--- config.mk ---
export PLATFORM = asap7
export DESIGN_NAME = multicycle_ctrl
export DESIGN_NICKNAME = d
export VERILOG_FILES = /design/src/rtl/mc_pkg.sv /design/src/rtl/mc_opdec.sv /design/src/rtl/multicycle_ctrl.sv
export SDC_FILE = /design/constraint.sdc
export NUM_CORES = 1
export LEC_CHECK = 0
export ABC_AREA = 0
export BUFFER_PORTS_ARGS = -buffer_cell BUFx2_ASAP7_75t_R
export CORE_UTILIZATION = 51
export CORNER = BC
export CTS_CLUSTER_DIAMETER = 50
export CTS_CLUSTER_SIZE = 20
export DETAILED_ROUTE_END_ITERATION = 10
export PLACE_DENSITY = 0.88
export SLEW_MARGIN = 20
export SYNTH_ARGS = -nofsm -noshare
export SYNTH_HDL_FRONTEND = slang
export SYNTH_SLANG_ARGS = --single-unit
export TNS_END_PERCENT = 5
--- constraint.sdc ---
# times in ps, capacitances in fF
create_clock -name clk -period 220 [get_ports clk]
set_input_delay 44 -clock clk [delete_from_list [all_inputs] [get_ports clk]]
set_output_delay 44 -clock clk [all_outputs]
set_load 3 [all_outputs]
--- src/rtl/mc_pkg.sv ---
// Shared types for the multicycle controller: FSM states, instruction classes,
// opcode constants and the datapath select encodings.
package mc_pkg;

    typedef enum logic [3:0] {
        S_FETCH, S_DECODE, S_MEMADR, S_MEMRD, S_MEMWB, S_MEMWR, S_RTEXEC,
        S_ALUWB, S_BRANCH, S_ADDIEX, S_ADDIWB, S_JUMP, S_JAL
    } state_t;

    typedef enum logic [2:0] {
        IC_NONE, IC_LOAD, IC_STORE, IC_RTYPE, IC_BRANCH, IC_ADDI, IC_JUMP, IC_JAL
    } iclass_t;

    localparam logic [5:0] OP_RTYPE = 6'b000000;
    localparam logic [5:0] OP_J     = 6'b000010;
    localparam logic [5:0] OP_JAL   = 6'b000011;
    localparam logic [5:0] OP_BEQ   = 6'b000100;
    localparam logic [5:0] OP_BNE   = 6'b000101;
    localparam logic [5:0] OP_ADDI  = 6'b001000;
    localparam logic [5:0] OP_LB    = 6'b100000;
    localparam logic [5:0] OP_LW    = 6'b100011;
    localparam logic [5:0] OP_SW    = 6'b101011;

    localparam logic [1:0] SRCB_B = 2'b00, SRCB_4 = 2'b01, SRCB_SIMM = 2'b10, SRCB_SIMM_SL2 = 2'b11;
    localparam logic [1:0] ALUOP_ADD = 2'b00, ALUOP_SUB = 2'b01, ALUOP_FUNCT = 2'b10;
    localparam logic [1:0] PCSRC_ALU = 2'b00, PCSRC_ALUOUT = 2'b01, PCSRC_JUMP = 2'b10;
    localparam logic [1:0] REGDST_RT = 2'b00, REGDST_RD = 2'b01, REGDST_R31 = 2'b10;
    localparam logic [1:0] M2R_ALUOUT = 2'b00, M2R_MEM = 2'b01, M2R_PC = 2'b10;

    typedef struct packed {
        logic       mem_req;
        logic       iord;
        logic       memwrite;
        logic       irwrite;
        logic       pcwrite;
        logic       branch;
        logic       bne;
        logic       regwrite;
        logic       alusrca;
        logic       lb;
        logic [1:0] alusrcb;
        logic [1:0] aluop;
        logic [1:0] pcsrc;
        logic [1:0] regdst;
        logic [1:0] memtoreg;
        logic       done;
        logic       illegal;
    } ctrl_t;

endpackage

--- src/rtl/mc_opdec.sv ---
// Opcode classifier: maps op to an instruction class and a legal flag,
// with JAL and LB support selectable at elaboration.
module mc_opdec
    import mc_pkg::*;
#(
    parameter bit HAS_JAL = 1'b1,
    parameter bit HAS_LB  = 1'b1
) (
    input  logic [5:0] op,
    output iclass_t    iclass,
    output logic       legal
);

    always_comb begin
        iclass = IC_NONE;
        case (op)
            OP_LW:          iclass = IC_LOAD;
            OP_LB:          iclass = HAS_LB ? IC_LOAD : IC_NONE;
            OP_SW:          iclass = IC_STORE;
            OP_RTYPE:       iclass = IC_RTYPE;
            OP_BEQ, OP_BNE: iclass = IC_BRANCH;
            OP_ADDI:        iclass = IC_ADDI;
            OP_J:           iclass = IC_JUMP;
            OP_JAL:         iclass = HAS_JAL ? IC_JAL : IC_NONE;
            default:        iclass = IC_NONE;
        endcase
        legal = (iclass != IC_NONE);
    end

endmodule

--- src/rtl/multicycle_ctrl.sv ---
// Multicycle MIPS-style control FSM; Moore outputs except for the mem_ready
// qualified fetch strobes, store completion and memory-state exits.
module multicycle_ctrl
    import mc_pkg::*;
#(
    parameter bit HAS_JAL = 1'b1,
    parameter bit HAS_LB  = 1'b1
) (
    input  logic       clk,
    input  logic       reset,
    input  logic [5:0] op,
    input  logic       mem_ready,
    output logic       mem_req,
    output logic       iord,
    output logic       memwrite,
    output logic       irwrite,
    output logic       pcwrite,
    output logic       branch,
    output logic       bne,
    output logic       regwrite,
    output logic       alusrca,
    output logic       lb,
    output logic [1:0] alusrcb,
    output logic [1:0] aluop,
    output logic [1:0] pcsrc,
    output logic [1:0] regdst,
    output logic [1:0] memtoreg,
    output logic       done,
    output logic       illegal
);

    state_t  state_q, state_d;
    iclass_t iclass;
    logic    legal;
    ctrl_t   ctrl, ctrl_o;

    mc_opdec #(.HAS_JAL(HAS_JAL), .HAS_LB(HAS_LB)) u_opdec (
        .op     (op),
        .iclass (iclass),
        .legal  (legal)
    );

    always_ff @(posedge clk or posedge reset) begin
        if (reset) state_q <= S_FETCH;
        else       state_q <= state_d;
    end

    always_comb begin
        ctrl    = '0;
        state_d = state_q;
        case (state_q)
            S_FETCH: begin
                ctrl.mem_req = 1'b1;
                ctrl.alusrcb = SRCB_4;
                ctrl.irwrite = mem_ready;
                ctrl.pcwrite = mem_ready;
                if (mem_ready) state_d = S_DECODE;
            end
            S_DECODE: begin
                ctrl.alusrcb = SRCB_SIMM_SL2;
                if (!legal) begin
                    ctrl.illegal = 1'b1;
                    ctrl.done    = 1'b1;
                    state_d      = S_FETCH;
                end else begin
                    case (iclass)
                        IC_LOAD, IC_STORE: state_d = S_MEMADR;
                        IC_RTYPE:          state_d = S_RTEXEC;
                        IC_BRANCH:         state_d = S_BRANCH;
                        IC_ADDI:           state_d = S_ADDIEX;
                        IC_JUMP:           state_d = S_JUMP;
                        IC_JAL:            state_d = S_JAL;
                        default:           state_d = S_FETCH;
                    endcase
                end
            end
            S_MEMADR: begin
                ctrl.alusrca = 1'b1;
                ctrl.alusrcb = SRCB_SIMM;
                state_d      = (op == OP_SW) ? S_MEMWR : S_MEMRD;
            end
            S_MEMRD: begin
                ctrl.mem_req = 1'b1;
                ctrl.iord    = 1'b1;
                if (mem_ready) state_d = S_MEMWB;
            end
            S_MEMWB: begin
                ctrl.regwrite = 1'b1;
                ctrl.memtoreg = M2R_MEM;
                ctrl.lb       = (op == OP_LB);
                ctrl.done     = 1'b1;
                state_d       = S_FETCH;
            end
            S_MEMWR: begin
                // the store retires in the cycle its handshake completes
                ctrl.mem_req  = 1'b1;
                ctrl.iord     = 1'b1;
                ctrl.memwrite = 1'b1;
                ctrl.done     = mem_ready;
                if (mem_ready) state_d = S_FETCH;
            end
            S_RTEXEC: begin
                ctrl.alusrca = 1'b1;
                ctrl.aluop   = ALUOP_FUNCT;
                state_d      = S_ALUWB;
            end
            S_ALUWB: begin
                ctrl.regwrite = 1'b1;
                ctrl.regdst   = REGDST_RD;
                ctrl.done     = 1'b1;
                state_d       = S_FETCH;
            end
            S_BRANCH: begin
                ctrl.alusrca = 1'b1;
                ctrl.aluop   = ALUOP_SUB;
                ctrl.pcsrc   = PCSRC_ALUOUT;
                ctrl.branch  = (op == OP_BEQ);
                ctrl.bne     = (op == OP_BNE);
                ctrl.done    = 1'b1;
                state_d      = S_FETCH;
            end
            S_ADDIEX: begin
                ctrl.alusrca = 1'b1;
                ctrl.alusrcb = SRCB_SIMM;
                state_d      = S_ADDIWB;
            end
            S_ADDIWB: begin
                ctrl.regwrite = 1'b1;
                ctrl.done     = 1'b1;
                state_d       = S_FETCH;
            end
            S_JUMP: begin
                ctrl.pcsrc   = PCSRC_JUMP;
                ctrl.pcwrite = 1'b1;
                ctrl.done    = 1'b1;
                state_d      = S_FETCH;
            end
            S_JAL: begin
                ctrl.pcsrc    = PCSRC_JUMP;
                ctrl.pcwrite  = 1'b1;
                ctrl.regwrite = 1'b1;
                ctrl.regdst   = REGDST_R31;
                ctrl.memtoreg = M2R_PC;
                ctrl.done     = 1'b1;
                state_d       = S_FETCH;
            end
            default: state_d = S_FETCH;
        endcase
    end

    // Reset must silence outputs immediately, not just at the next edge.
    assign ctrl_o = reset ? '0 : ctrl;

    assign mem_req  = ctrl_o.mem_req;
    assign iord     = ctrl_o.iord;
    assign memwrite = ctrl_o.memwrite;
    assign irwrite  = ctrl_o.irwrite;
    assign pcwrite  = ctrl_o.pcwrite;
    assign branch   = ctrl_o.branch;
    assign bne      = ctrl_o.bne;
    assign regwrite = ctrl_o.regwrite;
    assign alusrca  = ctrl_o.alusrca;
    assign lb       = ctrl_o.lb;
    assign alusrcb  = ctrl_o.alusrcb;
    assign aluop    = ctrl_o.aluop;
    assign pcsrc    = ctrl_o.pcsrc;
    assign regdst   = ctrl_o.regdst;
    assign memtoreg = ctrl_o.memtoreg;
    assign done     = ctrl_o.done;
    assign illegal  = ctrl_o.illegal;

endmodule
==> results of run 1 <==
-- worst max-delay path, cell delays in order, from the launching register on --
cell	delay [ps]
DFFASRHQNx1	55
AND2x4	18
AND4x2	26
AND4x1	26
AND3x2	23
BUFx6f	13
-- cell families after synthesis --
group           Yosys count  synth area share
xor+xnor                  4            0.0531
other cells               1           0.00362
simple gates             56             0.441
flops                     4             0.125
compound gates           24             0.222
buf+inv                  27             0.154
-- routing by layer --
layer | wire length (um) | part of all wire
M2 | 101 | 0.33
M3 | 162 | 0.53
M5 | 8 | 0.026
M4 | 32 | 0.10
M6 | 0 | 0
M7 | 0 | 0
-- what timing repair did --
action / in CTS / in global routing
endpoints found under the setup margin: 10 / 11
setup buffers: 4 / 0
gates resized for setup: 12 / 5
pin swaps: 4 / 4
-- cell usage after synthesis, types with 4 or more instances --
cell	n	area [sq um]
DFFASRHQNx1	4	1.52
OA21x2	5	0.510
AND3x1	8	0.700
OA211x2	6	0.700
BUFx2	6	0.437
NOR2x1	6	0.525
AND2x2	7	0.612
AO21x1	5	0.437
XNOR2x2	4	0.642
NAND2x1	5	0.437
OR3x1	10	0.875
BUFx3	4	0.350
INVx1	13	0.569
AND4x1	7	0.714
-- power by group through the flow --
stage               clock network (mW)  logic [mW]  registers (mW)
floorplan                            0       0.314          0.0507
global placement                     0       0.379          0.0584
detailed placement                   0       0.384          0.0587
CTS                             0.0285       0.422          0.0559
global route                    0.0298       0.444          0.0575
finish                          0.0284       0.431          0.0570
-- worst paths after layout --
| check | end | from | cells past startpoint |
|---|---|---|---|
| worst max-delay path | branch | state_q[2] | 5 |
| worst min-delay path | state_q[3] | reset | 3 |
| worst max register to register | state_q[0] | state_q[2] | 6 |
| worst min register to register | state_q[3] | state_q[1] | 2 |
| max in group asynchronous | state_q[0] | reset | 3 |
| min in group clk | state_q[1] | op[4] | 4 |
-- per-stage QoR --
| step | instances | worst slack (ps) |
|---|---|---|
| after global placement | 187 | 4.22 |
| after CTS | 194 | -8.69 |
| final | 194 | -12.6 |
| after floorplan | 119 | 13.3 |
| after detailed placement | 187 | 2.91 |
| after global routing | 194 | -15.2 |
-- layout make-up --
type / count / area, sq um / area share
flip-flops and latches: 4 / 1.52 / 0.0904
repair buffers: 50 / 4.36 / 0.260
tie cells: 4 / 0.175 / 0.0104
multi-input cells: 84 / 8.72 / 0.520
well taps: 34 / 0.991 / 0.0591
clock buffers: 3 / 0.219 / 0.0130
inverters: 15 / 0.802 / 0.0478
==> summary.md, run 1 <==
| Metric | Value |
|---|---|
| Final Power | 517 uW |
| RSZ-0062 raised after global routing | yes |
| Via Count | 1283 |
| Largest register by flop count | state_q |
| Placer congestion estimate | 0.492 |
| H-Tree Level Count | 1 |
| Tcrit/Tclk final | 1.06 |
| Seq/Total Area, Yosys | 0.125 |
| # setup viols final | 8 |
| Post-Synthesis Cells | 116 |
| Pleak | 11.7 nW |
| Hold Vio Cnt, Final | 0 |
| Syn Std Cell Area | 12.1 sq um |
| Share of cells above drive strength 1 | 0.544 |
| Starting Density | 0.548 |
| Worst Path Arrival | 189 ps |
| Clock root buffer | BUFx2 |
| Clock power frac | 0.055 |
| Area Overhead vs Synth | 38.8% |
| Reg2reg setup slack | 39 ps |
| Fraction of registers with async set or reset after synthesis | 1.00 |
| CP Launch Type | flip-flop |
| Layout Skew | 0.717 ps |
| Hold/Removal Path Class | in -> async |
| Starting DRC count in detailed routing | 32 |
| Largest net degree at the start of global routing | 15 |
| P_sw | 232 uW |
| Least-Margin Pin Slew | 43.7 ps |
| Total negative slack | -65.8 ps |
| M2 Usage GRT | 0.153 |
| Post-route setup slack | -12.6 ps |
| Post-route DRC | 0 |
| Power share of the combinational group | 0.835 |
| Clock Latency Late Sink | 25 ps |
| Power per cell area | 30800 mW/mm^2 |
| Critical path required time | 176 ps |
| Crit. End Element | output port |
| Post-cts hold buffer count | 0 |
| Core region area | 22.1 sq um |
| Buffers on Ports | 30 |
| Core Util, Final | 0.761 |
| Io pins | 31 |
| Min Hold Slack | 38.7 ps |
| M4 Usage GRT | 0.0257 |
| CTS clk-pin slew, worst paths | 7 ps |
| CTS tree | built |
| # rows | 17 |
| Net count reported at finish | 171 |
| Die H | 6.87 um |
| Final wirelength | 305 um |
| Die Area | 47.2 sq um |
| Synthesized flop and latch total | 4 |
| Highest clock rate | 4300 MHz |
| Number of diodes | 0 |
| Total GRT Usage | 0.0748 |
| Hpwl dp | 243 um |
| Synth cell types | 32 |
| Largest regs | state_q x4 |
| DP Area | 15.7 sq um |
| Failing checks | setup timing |
| Layer with the highest usage | M3 |
| FILL cells | 123 |
| Int Pwr | 285 uW |
| CTS Buf Count | 3 |
| Peak supply drop | 14800 uV |
| Mapped Avg Cell Area | 0.104 sq um |
| GRT Residual Overflow | 0 |
| First-pass GRT wire length | 490 um |
| Vias in the first global route | 1169 |
| Crit Path Class | reg -> out |
| Tmin final | 233 ps |
| Main synth FF type | DFFASRHQNx1 |
| Switching share of power | 0.449 |
| Finished Cell Area | 16.8 sq um |
| Slew Viols, Final | 0 |
| Status | finished with violations |
| Max_cap viols | 0 |
| Clock buffer depth | 2 |
| Final ANT Viol Nets | 0 |
| Slew margin rel. | 0.864 |
| M3 global-route usage | 0.166 |
| Largest register FFs | 4 |
| Initial DRT Pass Iterations | 2 |
| Most frequent cells in the layout | BUFx2 (24), BUFx3 (24), INVx1 (12), OR3x1 (10), AND3x1 (8) |
| Ys Warns | 1 |
| Sequential Power Share | 0.110 |
| Via/cell ratio | 6.61 |
| Die Width | 6.87 um |
| Wire per inst | 1.57 um |
| Max FO, Critical Path | 5 |
| CTS sink count | 4 |
(Power assumes the default switching activity.)
==> inputs of run 2 (changes only) <==
--- a/config.mk
+++ b/config.mk
@@ -7,12 +7,12 @@
 export LEC_CHECK = 0
 export ABC_AREA = 0
 export BUFFER_PORTS_ARGS = -buffer_cell BUFx2_ASAP7_75t_R
-export CORE_UTILIZATION = 51
+export CORE_UTILIZATION = 46
 export CORNER = BC
 export CTS_CLUSTER_DIAMETER = 50
 export CTS_CLUSTER_SIZE = 20
 export DETAILED_ROUTE_END_ITERATION = 10
-export PLACE_DENSITY = 0.88
+export PLACE_DENSITY = 0.85
 export SLEW_MARGIN = 20
 export SYNTH_ARGS = -nofsm -noshare
 export SYNTH_HDL_FRONTEND = slang
==> constraint.sdc (replaced) <==
# times in ps, capacitances in fF
create_clock -name clk -period 210 [get_ports clk]
set_input_delay 42 -clock clk [delete_from_list [all_inputs] [get_ports clk]]
set_output_delay 42 -clock clk [all_outputs]
set_load 3 [all_outputs]
==> run 2 against run 1 <==
  * The flow still finishes with violations (setup timing)
  * Sequential share of layout area shrank 0.52 points
  * Via count shrank 1.8%
  * Cell count grew 5.2%
  * Flip-flop and latch count is the same
  * Die area grew 7.6%
  * Register-to-register slack lost 28 ps
  * Routed wire length grew 4.6%
  * Cell area grew 6.1%
  * Critical path type unchanged
  * Critical endpoint is now regwrite
==> summary.md, run 2 (same netlist as run 1, synthesis figures left out) <==
| Metric | Value |
|---|---|
| Status | finished with violations (unchanged) |
| Failing checks | setup timing (unchanged) |
| Place WS | -3.21 ps (was 2.91 ps) |
| Die Width | 7.13 um (was 6.87 um) |
| Int Pwr | 318 uW (was 285 uW) |
| Largest net degree at the start of global routing | 17 (was 15) |
| Total negative slack | -186 ps (was -65.8 ps) |
| Crit. End Element | output port (unchanged) |
| FILL cells | 141 (was 123) |
| H-Tree Level Count | 1 (unchanged) |
| CTS clk-pin slew, worst paths | 7 ps (about the same) |
| Max_cap viols | 0 (unchanged) |
| Tcrit/Tclk final | 1.09 |
| Die H | 7.13 um (was 6.87 um) |
| Reg-to-reg endpoint | state_q[1] (was state_q[0]) |
| Layout Skew | 1.15 ps (was 0.717 ps) |
| M4 WL | 35 um (was 32 um) |
| Switching share of power | 0.438 (was 0.449) |
| Largest register by flop count | state_q (unchanged) |
| Reg2reg setup slack | 11 ps (was 39 ps) |
| # setup viols final | 13 (was 8) |
| Power per cell area | 31700 mW/mm^2 (was 30800 mW/mm^2) |
| Slew Viols, Final | 0 (unchanged) |
| Crit Path Class | reg -> out (unchanged) |
| Placer congestion estimate | 0.537 (was 0.492) |
| Most frequent cells in the layout | BUFx2 (26), BUFx3 (26), INVx1 (11), OR3x1 (10), BUFx6f (8) (was BUFx2 (24), BUFx3 (24), INVx1 (12), OR3x1 (10), AND3x1 (8)) |
| First-pass GRT wire length | 537 um (was 490 um) |
| Area Overhead vs Synth | 47.3% (was 38.8%) |
| Slew margin rel. | 0.860 (was 0.864) |
| M3 routed WL | 170 um (was 162 um) |
| Post-route setup slack | -19.3 ps (was -12.6 ps) |
| Tmin final | 229 ps |
| Clock power frac | 0.052 (was 0.055) |
| CTS tree | built (unchanged) |
| Via/cell ratio | 6.18 (was 6.61) |
| Clock root buffer | BUFx2 (unchanged) |
| Largest regs | state_q x4 (unchanged) |
| Final ANT Viol Nets | 0 (unchanged) |
| Clock Latency Late Sink | 25 ps (about the same) |
| Vias in the first global route | 1226 (was 1169) |
| WL M2 | 100 um (was 101 um) |
| Clock buffer depth | 2 (unchanged) |
| Total GRT Usage | 0.0817 (was 0.0748) |
| Largest register FFs | 4 (unchanged) |
| CTS sink count | 4 (unchanged) |
| Starting Density | 0.490 (was 0.548) |
| Peak supply drop | 12800 uV (was 14800 uV) |
| Power share of the combinational group | 0.834 (was 0.835) |
| Critical path required time | 168 ps (was 176 ps) |
| Hold/Removal Path Class | in -> async (unchanged) |
| P_sw | 248 uW (was 232 uW) |
| RSZ-0062 raised after global routing | yes (unchanged) |
| Initial DRT Pass Iterations | 2 (unchanged) |
| CP Launch Type | flip-flop (unchanged) |
| Wire per inst | 1.56 um (was 1.57 um) |
| Post-route DRC | 0 (unchanged) |
| Hpwl dp | 263 um (was 243 um) |
| GRT Residual Overflow | 0 (unchanged) |
| Buffers on Ports | 30 (unchanged) |
| CTS Buf Count | 3 (unchanged) |
| Least-Margin Pin Slew | 44.8 ps (was 43.7 ps) |
| Die Area | 50.8 sq um (was 47.2 sq um) |
| Final wirelength | 319 um (was 305 um) |
| Net count reported at finish | 179 (was 171) |
| Worst reg-to-reg path cell count | 7 (was 6) |
| Number of diodes | 0 (unchanged) |
| Share of cells above drive strength 1 | 0.577 (was 0.544) |
| # rows | 18 (was 17) |
| Core region area | 24.7 sq um (was 22.1 sq um) |
| Starting DRC count in detailed routing | 48 (was 32) |
| Hold Vio Cnt, Final | 0 (unchanged) |
| Sequential Power Share | 0.113 (was 0.110) |
| Io pins | 31 (unchanged) |
| Worst Path Arrival | 187 ps (was 189 ps) |
| Pleak | 12.7 nW (was 11.7 nW) |
| Via Count | 1260 (was 1283) |
| Highest clock rate | 4360 MHz |
| RR Startpoint | state_q[2] (unchanged) |
| Max FO, Critical Path | 9 (was 5) |
-- run 2: cell types whose count changed in the layout (fill, tap and decap cells not counted) --
cell | before | now
AND3x2 | 2 | 3
AND3x1 | 8 | 7
BUFx3 | 24 | 26
BUFx2 | 24 | 26
INVx1 | 12 | 11
AND2x2 | 7 | 6
AND2x4 | 1 | 2
INVx2 | 1 | 2
BUFx6f | 5 | 8
BUFx4f | 0 | 1
-- run 2: metrics by stage --
stage	std cells	hold slack, ps	total power, mW	utilization	cell area, sq um
final	204	35.6	0.565	0.722	17.8
after global placement	197	64.6	0.482	0.675	16.7
after floorplan	119	42.1	0.382	-	12.2
after detailed placement	197	64.5	0.488	0.675	16.7
after CTS	203	34.9	0.557	0.711	17.5
after global routing	204	35.6	0.584	0.722	17.8
-- run 2: power by group through the flow --
| stage | Clock [mW] | Sequential (mW) | Combinational (mW) |
|---|---|---|---|
| detailed placement | 0 | 0.0639 | 0.424 |
| global route | 0.0315 | 0.0644 | 0.488 |
| floorplan | 0 | 0.0531 | 0.329 |
| global placement | 0 | 0.0635 | 0.418 |
| CTS | 0.0302 | 0.0628 | 0.464 |
| finish | 0.0297 | 0.0640 | 0.471 |
-- run 2: critical path: stages, from the launching register on --
cell and delay (ps):
DFFASRHQNx1 57, INVx3 12, BUFx4f 18, NAND2x1 13
OA21x2 19, OA21x2 17, NOR2x1 6, BUFx2 16
-- run 2: how the worst max path moves through the flow --
stage | startpoint | endpoint | slack [ps] | cells past startpoint
detailed placement | reset | branch | -3 | 7
global route | state_q[2] | pcwrite | -24 | 6
floorplan | state_q[2] | done | 5 | 5
CTS | state_q[2] | done | -20 | 6
finish | state_q[0] | regwrite | -19 | 7
global placement | reset | branch | -3 | 7
-- run 2: metal layers --
layer | part of all wire | global-route usage | vias up
M6 | 0 | 0 | 0
M4 | 0.11 | 0.0167 | 15
M7 | 0 | 0 | -
M1 | - | - | 507
M2 | 0.31 | 0.161 | 647
M3 | 0.53 | 0.182 | 91
M5 | 0.041 | 0.0333 | 0
-- run 2: layout make-up --
class / count / area (sq um) / share of cell area
Multi-Input combinational cell: 84 / 8.79 / 0.494
Clock buffer: 3 / 0.219 / 0.0123
Tie cell: 4 / 0.175 / 0.00983
Timing Repair Buffer: 58 / 5.23 / 0.294
Sequential cell: 4 / 1.52 / 0.0852
Tap cell: 36 / 1.05 / 0.0590
Inverter: 15 / 0.816 / 0.0459
-- run 2: repair_timing --
item	4_1_cts	5_1_grt
resized for setup	14	6
pin swaps	5	3
hold endpoints to repair	0	0
setup buffers	3	1
hold buffers	0	0
setup endpoints to repair	14	14
==> inputs of run 3 (changes only) <==
--- a/config.mk
+++ b/config.mk
@@ -7,12 +7,12 @@
 export LEC_CHECK = 0
 export ABC_AREA = 0
 export BUFFER_PORTS_ARGS = -buffer_cell BUFx2_ASAP7_75t_R
-export CORE_UTILIZATION = 46
+export CORE_UTILIZATION = 40
 export CORNER = BC
 export CTS_CLUSTER_DIAMETER = 50
 export CTS_CLUSTER_SIZE = 20
 export DETAILED_ROUTE_END_ITERATION = 10
-export PLACE_DENSITY = 0.85
+export PLACE_DENSITY = 0.77
 export SLEW_MARGIN = 20
 export SYNTH_ARGS = -nofsm -noshare
 export SYNTH_HDL_FRONTEND = slang
==> run 3 against run 2 <==
  * The run still ends with setup timing unresolved
  * Worst hold slack improved by 0.41 ps
  * Sequential share of layout area decreased by 0.11 points
  * Clock-buffer cell count unchanged
  * Clock power about the same
  * Flip-flop and latch count unchanged
  * Core utilization decreased by 11 points
  * Critical path depth decreased by 2
  * Register-to-register slack improved by 6 ps
  * Total power increased by 2.0%
  * Worst setup slack improved by 3.8 ps
  * Non-clock buffer count unchanged
  * Critical endpoint is now bne
  * Largest power group unchanged
==> summary.md, run 3 (same netlist as run 1, synthesis figures left out) <==
| Metric | Value |
|---|---|
| Area Overhead vs Synth | 49.2% (was 47.3%) |
| WP depth | 5 (was 7) |
| Crit. End Element | output port (unchanged) |
| CP cell instances | AND2x4, AND4x2, AND4x1, AND3x2, BUFx6f (was INVx3, BUFx4f, NAND2x1, OA21x2, OA21x2, NOR2x1, BUFx2) |
| Net count reported at finish | 179 (unchanged) |
| Least-Margin Pin Slew | 35.6 ps (was 44.8 ps) |
| Finished Cell Area | 18.0 sq um (was 17.8 sq um) |
| # setup viols final | 10 (was 13) |
| Core region area | 29.5 sq um (was 24.7 sq um) |
| Most frequent cells in the layout | BUFx3 (26), BUFx2 (23), INVx1 (12), OR3x1 (10), BUFx6f (10) (was BUFx2 (26), BUFx3 (26), INVx1 (11), OR3x1 (10), BUFx6f (8)) |
| Final ANT Viol Nets | 0 (unchanged) |
| Final Power | 576 uW (was 565 uW) |
| Hold Vio Cnt, Final | 0 (unchanged) |
| Io pins | 31 (unchanged) |
| Number of diodes | 0 (unchanged) |
| Core Util, Final | 0.612 (was 0.722) |
| RSZ-0062 raised after global routing | yes (unchanged) |
| CP max stage delay | 51 ps (was 57 ps) |
| Post-route setup slack | -15.5 ps (was -19.3 ps) |
| Slew margin rel. | 0.889 (was 0.860) |
| CTS Buf Count | 3 (unchanged) |
| Max_cap viols | 0 (unchanged) |
| Crit Path Class | reg -> out (unchanged) |
| Critical path origin | state_q[2] (was state_q[0]) |
| Starting Density | 0.410 (was 0.490) |
| Slew Viols, Final | 0 (unchanged) |
| GRT Residual Overflow | 0 (unchanged) |
| Largest register by flop count | state_q (unchanged) |
| # rows | 20 (was 18) |
| Failing checks | setup timing (unchanged) |
| Worst reg-to-reg path cell count | 7 (unchanged) |
| CTS sink count | 4 (unchanged) |
| Buffers on Ports | 30 (unchanged) |
| Reg2reg setup slack | 17 ps (was 11 ps) |
| First-pass GRT wire length | 538 um (was 537 um) |
| Vias in the first global route | 1232 (was 1226) |
| Tcrit/Tclk final | 1.07 (was 1.09) |
| Share of cells above drive strength 1 | 0.571 (was 0.577) |
| Peak supply drop | 17800 uV (was 12800 uV) |
| Status | finished with violations (unchanged) |
| Via/cell ratio | 5.88 (was 6.18) |
| Min Hold Slack | 36.0 ps (was 35.6 ps) |
| Post-route DRC | 0 (unchanged) |
| Clock Latency Late Sink | 25 ps (about the same) |
| Largest regs | state_q x4 (unchanged) |
| DP Area | 16.5 sq um (was 16.7 sq um) |
| Hpwl dp | 254 um (was 263 um) |
| Final wirelength | 323 um (was 319 um) |
| Layout Skew | 1.03 ps (was 1.15 ps) |
| Slowest-stage cell, CP | DFFASRHQNx1 (unchanged) |
| Delay-heaviest family, CP | simple AND/OR/NAND/NOR gates (was flip-flops) |
| H-Tree Level Count | 1 (unchanged) |
| Clock root buffer | BUFx2 (unchanged) |
| Largest net degree at the start of global routing | 16 (was 17) |
| Die Width | 7.50 um (was 7.13 um) |
| Via Count | 1223 (was 1260) |
| Largest register FFs | 4 (unchanged) |
| Die Area | 56.2 sq um (was 50.8 sq um) |
| CP Buf/Inv Count | 1 (was 3) |
| Critical path required time | 168 ps (about the same) |
| Power per cell area | 32000 mW/mm^2 (was 31700 mW/mm^2) |
| Starting DRC count in detailed routing | 28 (was 48) |
| Placer congestion estimate | 0.494 (was 0.537) |
| RR Startpoint | state_q[2] (unchanged) |
| Commonest non-fill, non-tap cell in the layout | BUFx3 |
| CP Launch Type | flip-flop (unchanged) |
| Worst Path Arrival | 184 ps (was 187 ps) |
| CTS tree | built (unchanged) |
| Tmin final | 226 ps (was 229 ps) |
| Pleak | 13.1 nW (was 12.7 nW) |
| Highest clock rate | 4430 MHz (was 4360 MHz) |
| Max FO, Critical Path | 4 (was 9) |
| Hold/Removal Path Class | in -> async (unchanged) |
| CTS clk-pin slew, worst paths | 7 ps (about the same) |
| Clock buffer depth | 2 (unchanged) |
| Reg-to-reg endpoint | state_q[1] (unchanged) |
| Die H | 7.50 um (was 7.13 um) |
| Wire per inst | 1.55 um (was 1.56 um) |
| Total GRT Usage | 0.0702 (was 0.0817) |
| Initial DRT Pass Iterations | 2 (unchanged) |
run 3: worst register-to-register path: stages (launching register included):
cell	delay, ps
DFFASRHQNx1	51
BUFx6f	20
INVx2	10
BUFx3	16
OR3x1	19
OR5x1	32
AO32x1	23
OA22x2	18
run 3: what timing repair did:
action                                  CTS  global route
hold buffers                              0             0
setup buffers                             7             0
pin swaps                                 7             4
endpoints found under the setup margin   13            16
gates resized for setup                  14             7
run 3: how the worst max path moves through the flow:
| stage | to | slack [ps] |
|---|---|---|
| 6_report | bne | -16 |
| 4_1_cts | bne | -15 |
| 3_5_place_dp | bne | -3 |
| 3_3_place_gp | branch | -2 |
| 2_1_floorplan | done | 5 |
| 5_1_grt | lb | -19 |
run 3: area by class of cell:
cell class	instances	area, sq um
Inverter	15	0.802
Clock buffer	3	0.219
Fill cell	182	11.4
Multi-Input combinational cell	84	8.73
Sequential cell	4	1.52
Timing Repair Buffer	58	5.42
Tap cell	40	1.17
Tie cell	4	0.175
run 3: power breakdown:
| part | internal (mW) | switching [mW] | total (mW) |
|---|---|---|---|
| clock | 0.0188 | 0.0107 | 0.0295 |
| combinational | 0.264 | 0.224 | 0.488 |
| sequential | 0.0433 | 0.0152 | 0.0585 |
| total | 0.326 | 0.250 | 0.576 |
run 3: per-layer routing:
metal / part of all wire / vias to the layer above / routed length, um / GRT usage
M1: - / 507 / - / -
M2: 0.37 / 643 / 118 / 0.144
M3: 0.53 / 65 / 171 / 0.157
M4: 0.090 / 8 / 29 / 0.0254
M5: 0.015 / 0 / 5 / 0.0111
M6: 0 / 0 / 0 / 0
M7: 0 / - / 0 / 0
run 3: metrics by stage:
step | setup TNS [ps] | setup slack (ps) | instances
after floorplan | 0 | 5.28 | 119
after global placement | -4.61 | -2.36 | 198
after detailed placement | -5.28 | -2.84 | 198
after CTS | -115 | -14.8 | 208
after global routing | -173 | -18.6 | 208
final | -119 | -15.5 | 208
